The PDK used here is ASAP7 with modified .lib files: the timing, capacitance and power values were changed, while the .lef, .gds and wire RC files are unchanged. All results below are for the modified .lib, and differ from what the original PDK gives.

### config.mk
export PLATFORM = asap7
export DESIGN_NAME = image_row_sequencer
export DESIGN_NICKNAME = d
export VERILOG_FILES = /design/src/rtl/image_row_sequencer_pkg.sv /design/src/rtl/row_assembler.sv /design/src/rtl/image_row_sequencer.sv
export SDC_FILE = /design/constraint.sdc
export NUM_CORES = 2
export LEC_CHECK = 0
export BUFFER_PORTS_ARGS = -buffer_cell BUFx2_ASAP7_75t_R
export CAP_MARGIN = 20
export CORE_MARGIN = 1.5
export CORE_UTILIZATION = 40
export CORNER = WC
export CTS_CLUSTER_DIAMETER = 8
export DETAILED_ROUTE_END_ITERATION = 7
export PLACE_DENSITY = 0.67
export SLEW_MARGIN = 20
export SYNTH_ARGS = -nofsm -noshare
export SYNTH_HDL_FRONTEND = slang
export SYNTH_SLANG_ARGS = --single-unit
export WC_NLDM_LIB_FILES = /design/modified/asap7sc7p5t_AO_RVT_SS_nldm_211120.lib /design/modified/asap7sc7p5t_INVBUF_RVT_SS_nldm_220122.lib /design/modified/asap7sc7p5t_OA_RVT_SS_nldm_211120.lib /design/modified/asap7sc7p5t_SIMPLE_RVT_SS_nldm_211120.lib /design/modified/asap7sc7p5t_SEQ_RVT_SS_nldm_220123.lib
### constraint.sdc
# times in ps, capacitances in fF
create_clock -name clk -period 3800 [get_ports clk]
set_clock_uncertainty 10 [all_clocks]
set_input_delay 190 -clock clk [delete_from_list [all_inputs] [get_ports clk]]
set_output_delay 190 -clock clk [all_outputs]
set_load 2 [all_outputs]
### src/rtl/image_row_sequencer_pkg.sv
// Shared definitions for the image streaming path: geometry defaults,
// ROM address field layout and the row sequencer state encoding.
package image_row_sequencer_pkg;

  localparam int IRS_BW      = 32;
  localparam int IRS_IM_SIZE = 32;
  localparam int IRS_SS_W    = 4;

  localparam int COL_W   = 5;
  localparam int ROW_W   = 5;
  localparam int COL_OFS = 0;
  localparam int ROW_OFS = COL_OFS + COL_W;
  localparam int SS_OFS  = ROW_OFS + ROW_W;
  localparam int ADDR_W  = IRS_SS_W + SS_OFS;

  typedef enum logic [1:0] {
    ST_IDLE    = 2'd0,
    ST_FETCH   = 2'd1,
    ST_DRAIN   = 2'd2,
    ST_PRESENT = 2'd3
  } state_e;

endpackage

### src/rtl/row_assembler.sv
// Row buffer: BW*N register array with a single indexed word write port
// and a synchronous clear.
module row_assembler
  import image_row_sequencer_pkg::*;
#(
  parameter int BW    = IRS_BW,
  parameter int N     = IRS_IM_SIZE,
  parameter int IDX_W = COL_W
) (
  input  logic              clk,
  input  logic              rst,
  input  logic              i_clr,
  input  logic              i_we,
  input  logic [IDX_W-1:0]  i_idx,
  input  logic [BW-1:0]     i_data,
  output logic [BW*N-1:0]   o_row
);

  logic [BW*N-1:0] r_row;

  always_ff @(posedge clk or posedge rst) begin
    if (rst) begin
      r_row <= '0;
    end else if (i_clr) begin
      r_row <= '0;
    end else if (i_we) begin
      for (int unsigned c = 0; c < N; c++) begin
        if (i_idx == IDX_W'(c)) r_row[c*BW +: BW] <= i_data;
      end
    end
  end

  assign o_row = r_row;

endmodule

### src/rtl/image_row_sequencer.sv
// Streams one image from ROM row by row: fetch IM_SIZE words into the row
// buffer, present the row, wait for the downstream handshake, repeat.
module image_row_sequencer
  import image_row_sequencer_pkg::*;
#(
  parameter int BW      = IRS_BW,
  parameter int IM_SIZE = IRS_IM_SIZE,
  parameter int SS_W    = IRS_SS_W
) (
  input  logic                    clk,
  input  logic                    rst,
  input  logic                    start,
  input  logic                    next_sample,
  input  logic [BW-1:0]           rom_data,
  input  logic                    row_ready,
  output logic                    rom_en,
  output logic [SS_W+SS_OFS-1:0]  rom_addr,
  output logic [BW*IM_SIZE-1:0]   row_data,
  output logic                    row_valid,
  output logic [ROW_W-1:0]        row_idx,
  output logic                    frame_done,
  output logic                    busy,
  output logic [SS_W-1:0]         ss
);

  localparam logic [COL_W-1:0] LAST_COL = COL_W'(IM_SIZE - 1);
  localparam logic [ROW_W-1:0] LAST_ROW = ROW_W'(IM_SIZE - 1);

  state_e           r_state;
  logic [ROW_W-1:0] r_row;
  logic [COL_W-1:0] r_col;
  logic [SS_W-1:0]  r_ss;
  logic             r_cap_vld;
  logic [COL_W-1:0] r_cap_col;
  logic             r_frame_done;

  logic w_fetch;
  logic w_start;
  logic w_xfer;

  assign w_fetch = (r_state == ST_FETCH);
  assign w_start = (r_state == ST_IDLE) && start;
  assign w_xfer  = (r_state == ST_PRESENT) && row_ready;

  always_ff @(posedge clk or posedge rst) begin
    if (rst) begin
      r_state      <= ST_IDLE;
      r_row        <= '0;
      r_col        <= '0;
      r_ss         <= '0;
      r_cap_vld    <= 1'b0;
      r_cap_col    <= '0;
      r_frame_done <= 1'b0;
    end else begin
      r_frame_done <= 1'b0;
      // Remember which column each read was issued for; its data lands next cycle.
      r_cap_vld    <= w_fetch;
      r_cap_col    <= r_col;
      case (r_state)
        ST_IDLE: begin
          if (next_sample) r_ss <= r_ss + SS_W'(1);
          if (start) begin
            r_state <= ST_FETCH;
            r_row   <= '0;
            r_col   <= '0;
          end
        end
        ST_FETCH: begin
          if (r_col == LAST_COL) r_state <= ST_DRAIN;
          else                   r_col   <= r_col + COL_W'(1);
        end
        ST_DRAIN: r_state <= ST_PRESENT;
        ST_PRESENT: begin
          if (row_ready) begin
            r_col <= '0;
            if (r_row == LAST_ROW) begin
              r_state      <= ST_IDLE;
              r_row        <= '0;
              r_frame_done <= 1'b1;
            end else begin
              r_state <= ST_FETCH;
              r_row   <= r_row + ROW_W'(1);
            end
          end
        end
        default: r_state <= ST_IDLE;
      endcase
    end
  end

  row_assembler #(
    .BW    (BW),
    .N     (IM_SIZE),
    .IDX_W (COL_W)
  ) u_row_assembler (
    .clk    (clk),
    .rst    (rst),
    .i_clr  (w_start),
    .i_we   (r_cap_vld),
    .i_idx  (r_cap_col),
    .i_data (rom_data),
    .o_row  (row_data)
  );

  assign rom_en     = w_fetch;
  assign rom_addr   = w_fetch ? {r_ss, r_row, r_col} : '0;
  assign row_valid  = (r_state == ST_PRESENT);
  assign row_idx    = r_row;
  assign frame_done = r_frame_done;
  assign busy       = (r_state != ST_IDLE);
  assign ss         = r_ss;

  logic w_unused;
  assign w_unused = w_xfer;

endmodule

### asap7_excerpts/config.mk
# Excerpt of asap7/config.mk
# The design's config.mk overrides what is set with ?=.
export DONT_USE_CELLS          = *x1p*_ASAP7* *xp*_ASAP7*
export DONT_USE_CELLS          += SDF* ICG*
export IO_PLACER_H             ?= M4
export IO_PLACER_V             ?= M5
export PLACE_DENSITY ?= 0.60
export MIN_ROUTING_LAYER       ?= M2
export MIN_CLK_ROUTING_LAYER   ?= M4
export MAX_ROUTING_LAYER       ?= M7
### asap7_excerpts/tech.lef
# Excerpt of asap7/lef/asap7_tech_1x_201209.lef
LAYER M2
  TYPE ROUTING ;
  DIRECTION HORIZONTAL ;
  WIDTH 0.018 ;
  PITCH 0.045 0.036 ;
END M2
LAYER M3
  TYPE ROUTING ;
  DIRECTION VERTICAL ;
  PITCH 0.036 ;
  WIDTH 0.018 ;
END M3
LAYER M4
  TYPE ROUTING ;
  DIRECTION HORIZONTAL ;
  PITCH 0.048 ;
  WIDTH 0.024 ;
END M4
LAYER M5
  TYPE ROUTING ;
  DIRECTION VERTICAL ;
  PITCH 0.048 ;
  WIDTH 0.024 ;
END M5
LAYER M6
  TYPE ROUTING ;
  DIRECTION HORIZONTAL ;
  PITCH 0.064 ;
  WIDTH 0.032 ;
END M6
LAYER M7
  TYPE ROUTING ;
  DIRECTION VERTICAL ;
  PITCH 0.064 ;
  WIDTH 0.032 ;
  TYPE ROUTING ;
  DIRECTION VERTICAL ;
END M7
# Excerpt of asap7/lef/asap7sc7p5t_28_R_1x_220121a.lef
SITE asap7sc7p5t
  CLASS CORE ;
  SIZE 0.054 BY 0.270 ;
END asap7sc7p5t
### asap7_excerpts/setRC.tcl
# Excerpt of asap7/setRC.tcl
# kohm/um and fF/um, for estimates until the routed wires are extracted.
set_layer_rc -layer M2 -resistance 4.62311E-02 -capacitance 1.84542E-01
set_layer_rc -layer M3 -resistance 3.63251E-02 -capacitance 1.53955E-01
set_layer_rc -layer M4 -resistance 2.03083E-02 -capacitance 1.89434E-01
set_layer_rc -layer M5 -resistance 1.93005E-02 -capacitance 1.71593E-01
set_layer_rc -layer M6 -resistance 1.18619E-02 -capacitance 1.76146E-01
set_layer_rc -layer M7 -resistance 1.25311E-02 -capacitance 1.47030E-01
set_wire_rc -signal -resistance 3.23151E-02 -capacitance 1.73323E-01
set_wire_rc -clock -resistance 5.13971E-02 -capacitance 1.44549E-01
### asap7_excerpts/modified/cells.lib
/* modified .lib: these are not the original PDK's values */
/* An excerpt, not the whole library; the values are the modified ones that the flow read. Cells:
   for some kinds of gate, the type with the most total area after synthesis. It also covers part of
   the worst setup path after synthesis. Delay tables are given for some arcs of that path, cut to
   the rows and columns near its slews and loads. Further tables are examples, with their first few
   index points only. Units and nominal conditions, the same in each file, are given once. Other
   cells, attributes and tables are omitted. */
/* /design/modified/asap7sc7p5t_AO_RVT_SS_nldm_211120.lib (modified) */
library (asap7sc7p5t_AO_RVT_SS_nldm_211120) {
  delay_model : table_lookup;
  capacitive_load_unit (1,ff);
  leakage_power_unit : "1pW";
  time_unit : "1ps";
  voltage_unit : "1V";
  input_threshold_pct_fall : 50;
  input_threshold_pct_rise : 50;
  nom_voltage : 0.63;
  output_threshold_pct_fall : 50;
  output_threshold_pct_rise : 50;
  slew_lower_threshold_pct_fall : 10;
  slew_lower_threshold_pct_rise : 10;
  slew_upper_threshold_pct_fall : 90;
  slew_upper_threshold_pct_rise : 90;
  lu_table_template (delay_template_7x7_x1) {
    variable_1 : input_net_transition;
    variable_2 : total_output_net_capacitance;
  }
  cell (AO21x1_ASAP7_75t_R) {
    area : 0.08748;
    leakage_power () {
      value : 1436.01;
    }
    pin (Y) {
      direction : output;
      function : "(A1 * A2) + (B)";
      timing () {
        related_pin : "A1";
        timing_sense : positive_unate;
        timing_type : combinational;
        cell_rise (delay_template_7x7_x1) {
          index_1 ("5, 10");
          index_2 ("0.72, 1.44");
          values ( \
            "26.7381, 32.4278", \
            "28.1064, 33.7995" \
          );
        }
      }
    }
    pin (A1) {
      direction : input;
      capacitance : 0.493926;
    }
    pin (A2) {
      direction : input;
      capacitance : 0.507122;
    }
    pin (B) {
      direction : input;
      capacitance : 0.507975;
    }
  }
}
/* /design/modified/asap7sc7p5t_INVBUF_RVT_SS_nldm_220122.lib (modified) */
library (asap7sc7p5t_INVBUF_RVT_SS_nldm_211120) {
  lu_table_template (delay_template_7x7_x1) {
    variable_1 : input_net_transition;
    variable_2 : total_output_net_capacitance;
  }
  cell (BUFx2_ASAP7_75t_R) {
    area : 0.0729;
    pin (Y) {
      direction : output;
      function : "A";
      timing () {
        related_pin : "A";
        timing_sense : positive_unate;
        timing_type : combinational;
        cell_rise (delay_template_7x7_x1) {
          index_1 ("20, 40, 80");
          index_2 ("1.44, 2.88, 5.76, 11.52");
          values ( \
            "38.8661, 45.7215, 58.2919, 82.589", \
            "47.7126, 54.5947, 67.1767, 91.3648", \
            "60.9616, 68.0375, 80.7843, 105.143" \
          );
        }
        cell_fall (delay_template_7x7_x1) {
          index_1 ("10, 20, 40");
          index_2 ("2.88, 5.76");
          values ( \
            "44.1667, 54.4508", \
            "48.8891, 59.1594", \
            "58.0391, 68.2686" \
          );
        }
      }
    }
    pin (A) {
      direction : input;
      capacitance : 0.390005;
    }
  }
  cell (BUFx3_ASAP7_75t_R) {
    area : 0.08748;
    leakage_power () {
      value : 2206.5;
    }
    pin (Y) {
      direction : output;
      function : "A";
    }
    pin (A) {
      direction : input;
      capacitance : 0.452534;
    }
  }
  cell (INVx1_ASAP7_75t_R) {
    area : 0.04374;
    leakage_power () {
      value : 516.225;
    }
    pin (Y) {
      direction : output;
      function : "!A";
      timing () {
        related_pin : "A";
        timing_sense : negative_unate;
        timing_type : combinational;
        cell_rise (delay_template_7x7_x1) {
          index_1 ("40, 80, 160");
          index_2 ("2.88, 5.76");
          values ( \
            "28.4175, 42.617", \
            "38.4415, 54.3146", \
            "51.8322, 74.09" \
          );
        }
      }
    }
    pin (A) {
      direction : input;
      capacitance : 0.428287;
    }
  }
}
/* /design/modified/asap7sc7p5t_OA_RVT_SS_nldm_211120.lib (modified) */
library (asap7sc7p5t_OA_RVT_SS_nldm_211120) {
  lu_table_template (delay_template_7x7_x1) {
    variable_1 : input_net_transition;
    variable_2 : total_output_net_capacitance;
  }
  power_lut_template (power_template_7x7_x1) {
    variable_1 : input_transition_time;
    variable_2 : total_output_net_capacitance;
  }
  cell (OA211x2_ASAP7_75t_R) {
    area : 0.11664;
    leakage_power () {
      value : 1638.65;
    }
    pin (Y) {
      direction : output;
      function : "(A1 * B * C) + (A2 * B * C)";
      timing () {
        related_pin : "A1";
        timing_sense : positive_unate;
        timing_type : combinational;
        cell_rise (delay_template_7x7_x1) {
          index_1 ("5, 10");
          index_2 ("1.44, 2.88, 5.76");
          values ( \
            "35.9422, 42.1405, 52.5159", \
            "37.2603, 43.4434, 53.8314" \
          );
        }
      }
      internal_power () {
        related_pin : "C";
        when : "(!A1 * A2 * B)";
        rise_power (power_template_7x7_x1) {
          index_1 ("5, 10, 20");
          index_2 ("1.44, 2.88, 5.76");
          values ( \
            "0.128342, 0.131705, 0.136487", \
            "0.127738, 0.131111, 0.135938", \
            "0.126675, 0.130316, 0.135075" \
          );
        }
      }
    }
    pin (A1) {
      direction : input;
      capacitance : 0.38464;
    }
    pin (A2) {
      direction : input;
      capacitance : 0.409193;
    }
    pin (B) {
      direction : input;
      capacitance : 0.310201;
    }
    pin (C) {
      direction : input;
      capacitance : 0.318883;
    }
  }
}
/* /design/modified/asap7sc7p5t_SIMPLE_RVT_SS_nldm_211120.lib (modified) */
library (asap7sc7p5t_SIMPLE_RVT_SS_nldm_211120) {
  lu_table_template (delay_template_7x7_x1) {
    variable_1 : input_net_transition;
    variable_2 : total_output_net_capacitance;
  }
  power_lut_template (power_template_7x7_x1) {
    variable_1 : input_transition_time;
    variable_2 : total_output_net_capacitance;
  }
  cell (AND3x1_ASAP7_75t_R) {
    area : 0.08748;
    leakage_power () {
      value : 844.368;
    }
    pin (Y) {
      direction : output;
      function : "(A * B * C)";
      timing () {
        related_pin : "B";
        timing_sense : positive_unate;
        timing_type : combinational;
        cell_rise (delay_template_7x7_x1) {
          index_1 ("40, 80");
          index_2 ("1.44, 2.88");
          values ( \
            "39.7753, 48.2733", \
            "46.3245, 55.0188" \
          );
        }
      }
    }
    pin (A) {
      direction : input;
      capacitance : 0.548668;
    }
    pin (B) {
      direction : input;
      capacitance : 0.511133;
    }
    pin (C) {
      direction : input;
      capacitance : 0.510343;
    }
  }
  cell (NAND2x1_ASAP7_75t_R) {
    area : 0.08748;
    leakage_power () {
      value : 1050.5;
    }
    pin (Y) {
      direction : output;
      function : "(!A) + (!B)";
      timing () {
        related_pin : "A";
        timing_sense : negative_unate;
        timing_type : combinational;
        cell_rise (delay_template_7x7_x1) {
          index_1 ("5, 10, 20");
          index_2 ("0.72, 1.44, 2.88");
          values ( \
            "13.8885, 18.2924, 26.9145", \
            "15.414, 19.8557, 28.5137", \
            "18.6964, 23.1111, 31.7693" \
          );
        }
      }
      internal_power () {
        related_pin : "B";
        rise_power (power_template_7x7_x1) {
          index_1 ("5, 10, 20");
          index_2 ("0.72, 1.44");
          values ( \
            "0.190446, 0.196403", \
            "0.182624, 0.190083", \
            "0.176551, 0.180574" \
          );
        }
      }
    }
    pin (A) {
      direction : input;
      capacitance : 0.702923;
    }
    pin (B) {
      direction : input;
      capacitance : 0.702577;
    }
  }
  cell (NOR2x1_ASAP7_75t_R) {
    area : 0.08748;
    leakage_power () {
      value : 1149.65;
    }
    pin (Y) {
      direction : output;
      function : "(!A * !B)";
      timing () {
        related_pin : "A";
        timing_sense : negative_unate;
        timing_type : combinational;
        cell_rise (delay_template_7x7_x1) {
          index_1 ("5, 10");
          index_2 ("0.72, 1.44");
          values ( \
            "11.1558, 14.8758", \
            "12.4614, 16.2091" \
          );
        }
      }
    }
    pin (A) {
      direction : input;
      capacitance : 0.667546;
    }
    pin (B) {
      direction : input;
      capacitance : 0.678514;
    }
  }
  cell (OR4x1_ASAP7_75t_R) {
    area : 0.10206;
    leakage_power () {
      value : 1001.96;
    }
    pin (Y) {
      direction : output;
      function : "(A) + (B) + (C) + (D)";
      timing () {
        related_pin : "A";
        timing_sense : positive_unate;
        timing_type : combinational;
        cell_rise (delay_template_7x7_x1) {
          index_1 ("5, 10");
          index_2 ("0.72, 1.44");
          values ( \
            "17.7865, 22.289", \
            "19.5156, 24.0189" \
          );
        }
      }
    }
    pin (A) {
      direction : input;
      capacitance : 0.404411;
    }
    pin (B) {
      direction : input;
      capacitance : 0.372212;
    }
    pin (C) {
      direction : input;
      capacitance : 0.369273;
    }
    pin (D) {
      direction : input;
      capacitance : 0.383211;
    }
  }
  cell (TIEHIx1_ASAP7_75t_R) {
    area : 0.04374;
    leakage_power () {
      value : 0.620686;
    }
    pin (H) {
      direction : output;
      function : "1";
    }
  }
  cell (XNOR2x2_ASAP7_75t_R) {
    area : 0.16038;
    leakage_power () {
      value : 2722.37;
    }
    pin (Y) {
      direction : output;
      function : "(A * B) + (!A * !B)";
      timing () {
        related_pin : "A";
        timing_sense : positive_unate;
        timing_type : combinational;
        when : "B";
        cell_rise (delay_template_7x7_x1) {
          index_1 ("5, 10, 20");
          index_2 ("1.44, 2.88, 5.76");
          values ( \
            "39.9601, 47.3348, 60.0769", \
            "41.6185, 48.9957, 61.7391", \
            "44.887, 52.2507, 64.9981" \
          );
        }
      }
    }
    pin (A) {
      direction : input;
      capacitance : 0.640556;
    }
    pin (B) {
      direction : input;
      capacitance : 0.609742;
    }
  }
}
/* /design/modified/asap7sc7p5t_SEQ_RVT_SS_nldm_220123.lib (modified) */
library (asap7sc7p5t_SEQ_RVT_SS_nldm_220123) {
  lu_table_template (delay_template_7x7) {
    variable_1 : input_net_transition;
    variable_2 : total_output_net_capacitance;
  }
  power_lut_template (passive_power_template_7x1) {
    variable_1 : input_transition_time;
  }
  cell (DFFASRHQNx1_ASAP7_75t_R) {
    area : 0.37908;
    leakage_power () {
      value : 3283.6;
    }
    pin (QN) {
      direction : output;
      function : "IQN";
      timing () {
        related_pin : "CLK";
        timing_sense : non_unate;
        timing_type : rising_edge;
        cell_fall (delay_template_7x7) {
          index_1 ("5, 10, 20");
          index_2 ("0.72, 1.44, 2.88");
          values ( \
            "57.0452, 63.6859, 73.7647", \
            "58.346, 65.0016, 75.0825", \
            "60.9741, 67.6131, 77.6974" \
          );
        }
      }
    }
    pin (CLK) {
      direction : input;
      capacitance : 0.399263;
      internal_power () {
        when : "(!D * !RESETN * !SETN * !QN)";
        rise_power (passive_power_template_7x1) {
          index_1 ("5, 10");
          values ( \
            "0.184673, 0.183306" \
          );
        }
      }
    }
    pin (D) {
      direction : input;
      capacitance : 0.485586;
    }
    pin (RESETN) {
      direction : input;
      capacitance : 0.647703;
    }
    pin (SETN) {
      direction : input;
      capacitance : 0.944297;
    }
    ff (IQN,IQNN) {
      clear : "!SETN";
      clocked_on : "CLK";
      next_state : "!D";
      preset : "!RESETN";
    }
  }
}
(results with the modified .lib)
# Yosys cells after proc, flatten, opt, wreduce, memory -nomap -nowiden
# Index checks and enable logic that the tools add are counted.
# op_classes
addsub	3
eq_ne	40
muxes	50
reduce_logical	75
# op_table
op	n
two-way mux 1024 bit	2
two-way mux 32 bit	32
== test 5 bit, second input constant	18
nonzero test 2 bit	35
AND reduction 2 bit	33
== test 5 x 4 -> 1 bit, second input constant	8
two-way mux 5 bit	5
== test 5 x 3 -> 1 bit, second input constant	4
one-hot mux 5 bit (3 select lines)	1
two-way mux 14 bit	1
adder 5 x 1 -> 5 bit, second input constant	2
== test 5 x 2 -> 1 bit, second input constant	2
one-hot mux 5 bit (2 select lines)	1
one-hot mux 2 bit (4 select lines)	1
two-way mux 2 bit	3
!= test 2 bit, second input constant	3
AND reduction 3 bit	2
== test 5 x 1 -> 1 bit, second input constant	1
logical NOT 5 bit	1
adder 4 x 1 -> 4 bit, second input constant	1
== test 2 bit, second input constant	2
two-way mux 1 bit	4
AND reduction 4 bit	1
nonzero test 3 bit	1
4 further kinds	4
# word_totals
reg_bits	1047
wordCells	207

# Logic depth before layout (Yosys ltp)
# logic_depth
word_depth	4
depth_mapped	9
depth_no_buf	6

# Hierarchy
# From an unflattened synthesis, not the netlist that was laid out.
# unflattened
cells_unflattened	4906
area_unflattened_um2	731.274
# modules_own_cells
module	instances	cells_each	area_per_inst_um2
row_assembler	1	4775	713.006
image_row_sequencer	1	131	18.269

# Least setup slack after synthesis
# No wires, ideal clock.
# synth_timing
path_kind	reg-to-output
from	register r_state[0]
to	output port rom_addr[1]
arrival_ps	296.9
setup_slack_ps	3303.1
stages_incl_launch_ff	5
cell_sequence	DFFASRHQNx1 -> BUFx2 -> INVx1 -> BUFx2 -> AND3x1
# synth_via
elab_chain_len	2
# synth_rtl
element	line_no	rtl
from (decl)	image_row_sequencer.sv:29	state_e r_state;
from (signal assigned)	image_row_sequencer.sv:47	r_state <= ST_IDLE;
from (signal assigned)	image_row_sequencer.sv:63	r_state <= ST_FETCH;
from (signal assigned)	image_row_sequencer.sv:69	if (r_col == LAST_COL) r_state <= ST_DRAIN;
== test 2 x 1 -> 1 bit	image_row_sequencer.sv:41	assign w_fetch = (r_state == ST_FETCH);
two-way mux 14 bit	image_row_sequencer.sv:106	assign rom_addr = w_fetch ? {r_ss, r_row, r_col} : '0;
to (decl)	image_row_sequencer.sv:17	output logic [SS_W+SS_OFS-1:0] rom_addr,
# Every way passes these cells.

# Worst setup path in the final report
# layout_timing
from	register r_state[1]
to	register u_row_assembler.r_row[942] (netlist: u_row_assembler.o_row[942])
# layout_via
elab_chain_len	4
# layout_rtl
element	line_no	rtl
logical NOT 2 bit *	image_row_sequencer.sv:42	assign w_start = (r_state == ST_IDLE) && start;
logical AND 1 bit *	image_row_sequencer.sv:42	
nonzero test 2 bit (no line)	n/a	
AND reduction 2 bit (no line)	n/a	
to (signal, indexed assignment)	row_assembler.sv:28	if (i_idx == IDX_W'(c)) r_row[c*BW +: BW] <= i_data;
to (decl)	row_assembler.sv:19	logic [BW*N-1:0] r_row;
# Every way passes the cells marked *; elsewhere a longest branch is shown, timed or not.
# A chain may end at the register's enable or synchronous reset.

# Use of the excerpt's cells after synthesis
# synth_cell_usage
lib_cell	n	area_um2
DFFASRHQNx1	1047	396.897
OA211x2	1028	119.906
NAND2x1	661	57.824
BUFx3	624	54.588
BUFx2	632	46.073
INVx1	1048	45.840
AO21x1	388	33.942
AND3x1	20	1.750
OR4x1	12	1.225
XNOR2x2	3	0.481
NOR2x1	5	0.437
TIEHIx1	1	0.044
other types (19)	307	45.111
all cells	5776	804.116

# Cell delays on the worst setup path before layout
# No wires, ideal clock.
# synth_path_start
path_kind	reg-to-output
launch_clock_arrival_ps	0.0
# synth_arcs
lib_cell	arc	edge_in_out	in_slew_ps	output_load_fF	arc_delay_ps
DFFASRHQNx1	CLK to QN	rise to fall	0.0	2.52	69.9
BUFx2	A to Y	fall to fall	40.0	4.86	65.0
INVx1	A to Y	fall to rise	40.9	5.73	42.8
BUFx2	A to Y	rise to rise	66.9	5.11	73.4
AND3x1	B to Y	rise to rise	55.7	2.00	45.7
# synth_capture
arrival_ps	296.9
t_required_ps	3600.0
setup_slack_ps	3303.1

(results with the modified .lib)
==> flow_summary.toml <==
[status]
outcome = "finished, final reports clean"

[timing]
report.final.slew_viol_count = 0
setup_viol = 0
tightest_slew_ps = 292
rsz0062_at_grt = "no"
post-route-worst-setup-slack_ps = 2604
final_hold_vios = 0
totalNegativeSetupSlack_ps = 0
fin_crit_sh = 0.315
relSlewSlack = 0.0881
min_period_ps = 1196
whs_ps = 40.0
clock.fmax_mhz = 836

[clock_network]
postCtsSetupBuffers = 0
tritoncts_num_sinks = 1047
insertion_delay_ps = 174
cts_hold_repair.buffers = 0
clock-root-buffer = "BUFx16f"
tritoncts.num_buffers = 87
maximum_root_to_sink_buffer_count = 3
tritoncts = "built"
clk_pin_slew_ps = 25
post_cts.resized_instances = 0
h-tree-depth = 3

[drt]
route.detailed.drc = 0
dr_total_vias = 56900
drtAntennaViolNets = 0
drt_iter0_markers = 2083
avgRoutedWirePerCell_um = 3.39
routed_wl_um = 24000
vias_per_cell = 8.03
drt_pass1_iterations = 6

[synthesis]
synthCells = 5776
synth_commonest_cells = "INVx1, DFFASRHQNx1, OA211x2, NAND2x1, BUFx2"
synth_top_cell_by_area = "DFFASRHQNx1"
synth.most_common_cell = "INVx1"
synth-seq-area-share = 0.494
ys_dominant_reg_cell = "DFFASRHQNx1"
synth_area_sq_um = 804
yosys_warnings = 1
ys_top_cells_by_area = "DFFASRHQNx1, OA211x2, NAND2x1"
syn_area_per_cell_sq_um = 0.139
synth_largest_type_area_fraction = 0.494
async_flop_share = 1.00
synthDistinctLibCells = 31
synth.ff_latch_count = 1047

[worst_setup_path]
crit-reg2reg-capture = "u_row_assembler.o_row[942]$_DFFE_PP0P_"
worst_r2r_path_depth = 9
critPathMaxFanout = 134
cp_data_arrival_time_ps = 1327
path_class = "reg2reg"
rr_startpoint = "r_state[1]$_DFFE_PP0P_"
critPathCaptureType = "register"
worstPathRequired_ps = 3932
flop2flop_setup_slack_ps = 2604
crit_path_start_kind = "register"

[layout]
finish.net_count = 6643
num-fill-cells = 9361
drive_gt1_frac = 0.362
insertedDiodeCount = 0
final_cell_area_sq_um = 868
area.growth.synth_to_final_pct = 7.96

[grt]
globalRouteOverflowTotal = 0
grt_max_degree = 135
global_route_wire_length_before_repair_um = 32900
first_global_vias = 46700
grt_util_all_layers = 0.120

[placement]
detailed_place.area_sq_um = 819
preCtsSetupSlack_ps = 2628
detailed_placer_s_ending_hpwl_um = 15500
place_congestion = 0.578
io_buffer_count = 1087

[worst_hold_path]
path_class_of_the_lowest_slack_min_delay_path = "in2async"

[run]
max-cap-violations = 0

[power_and_ir_drop]
share_comb_of_total_power = 0.473
max-vdd-ir-drop_mv = 0.646
cellLeakagePower_uw = 6.37
netSwitchingPower_uw = 484
switching_share = 0.321
power_report.internal_total_uw = 1020
seq_pwr_share = 0.296
share_clk_of_total_power = 0.231
power.density_mw_per_mm2 = 1740

[die]
fp.coreArea_sq_mm = 0.00200
die_height_um = 47.8
dieArea_sq_mm = 0.00229
num_io_pins = 1088
fp-row-count = 165
initial_utilization = 0.403
chipWidth_um = 47.8
==> registers in the layout, summed over array words and instances (netlist names) <==
signal / count
r_state: 2
ss: 4
r_col: 5
r_cap_vld: 1
frame_done: 1
r_cap_col: 5
u_row_assembler.o_row: 1024
row_idx: 5
==> cell type report <==
class | instances | area, sq um | area share
clock buffer | 100 | 39.7 | 0.0457
clock inverter | 61 | 9.21 | 0.0106
inverter | 1050 | 46.0 | 0.0530
multi-input combinational | 2166 | 221 | 0.254
sequential | 1047 | 397 | 0.457
tap | 413 | 12.0 | 0.0139
tie | 1047 | 45.8 | 0.0528
timing repair buffer | 1207 | 97.5 | 0.112
==> stage by stage <==
step | power, uW | instances | utilization
6_report | 1510 | 7091 | 0.435
5_1_grt | 1550 | 7091 | 0.435
4_1_cts | 1500 | 7089 | 0.434
3_5_place_dp | 1150 | 6928 | 0.410
3_3_place_gp | 1150 | 6926 | 0.410
2_1_floorplan | 1180 | 6822 | -
==> kinds of logic (layout without fill, tap and decap cells) <==
| group | after synthesis | after routing | synth area share |
|---|---|---|---|
| XOR/XNOR | 3 | 3 | 0.000598 |
| AO/OA/AOI/OAI | 1434 | 1434 | 0.194 |
| buffers and inverters | 2562 | 2418 | 0.232 |
| AND/OR/NAND/NOR | 729 | 729 | 0.0802 |
| other | 1 | 1047 | 0.0000544 |
| flip-flops | 1047 | 1047 | 0.494 |
==> power by group through the flow <==
stage / combinational, uW / clock [uW] / sequential (uW)
2_1_floorplan: 732 / 0 / 447
5_1_grt: 740 / 358 / 451
3_5_place_dp: 708 / 0 / 446
3_3_place_gp: 703 / 0 / 447
4_1_cts: 710 / 349 / 444
6_report: 712 / 349 / 446
==> cell usage in the layout, fill, tap and decap left out, drive strengths merged, types with 3 or more instances in the layout <==
cell type and count:
OR4 12, NOR2 5, INV 1096, OA211 1028, NAND2 662, OR2 3, AOI21 5, AND2 5
OR5 7, BUF 1307, OA21 5, AO21 388, OR3 9, AND4 5, XNOR2 3, TIEHI 1047
OAI21 4, CKINVDC 15, DFFASRHQN 1047, AND3 20
==> worst max path at each step <==
stage,depth (start not counted),to,startpoint
floorplan,1,frame_done$_DFF_PP0_,rst
CTS,9,u_row_assembler.o_row[97]$_DFFE_PP0P_,r_state[1]$_DFFE_PP0P_
finish,9,u_row_assembler.o_row[942]$_DFFE_PP0P_,r_state[1]$_DFFE_PP0P_
global placement,10,u_row_assembler.o_row[97]$_DFFE_PP0P_,start
global route,9,u_row_assembler.o_row[1006]$_DFFE_PP0P_,r_state[1]$_DFFE_PP0P_
detailed placement,10,u_row_assembler.o_row[887]$_DFFE_PP0P_,start
==> per-layer routing <==
layer,wire [um],track usage,up-vias
M3,11400,0.237,6091
M6,0,0,2
M2,7410,0.277,32000
M5,879,0.0247,6
M4,4330,0.0521,880
M1,-,-,18000
M7,11,0.000460,-
==> worst max-delay path, cell delays in order, from the launching register on <==
cell and delay [ps]:
DFFASRHQNx1 137, NAND2x2 41, OR2x2 39, BUFx6f 79, BUFx6f 132, BUFx6f 118, BUFx6f 124, BUFx6f 130
BUFx6f 149, OA211x2 65
Note: power is estimated with default switching activity, not from simulation.
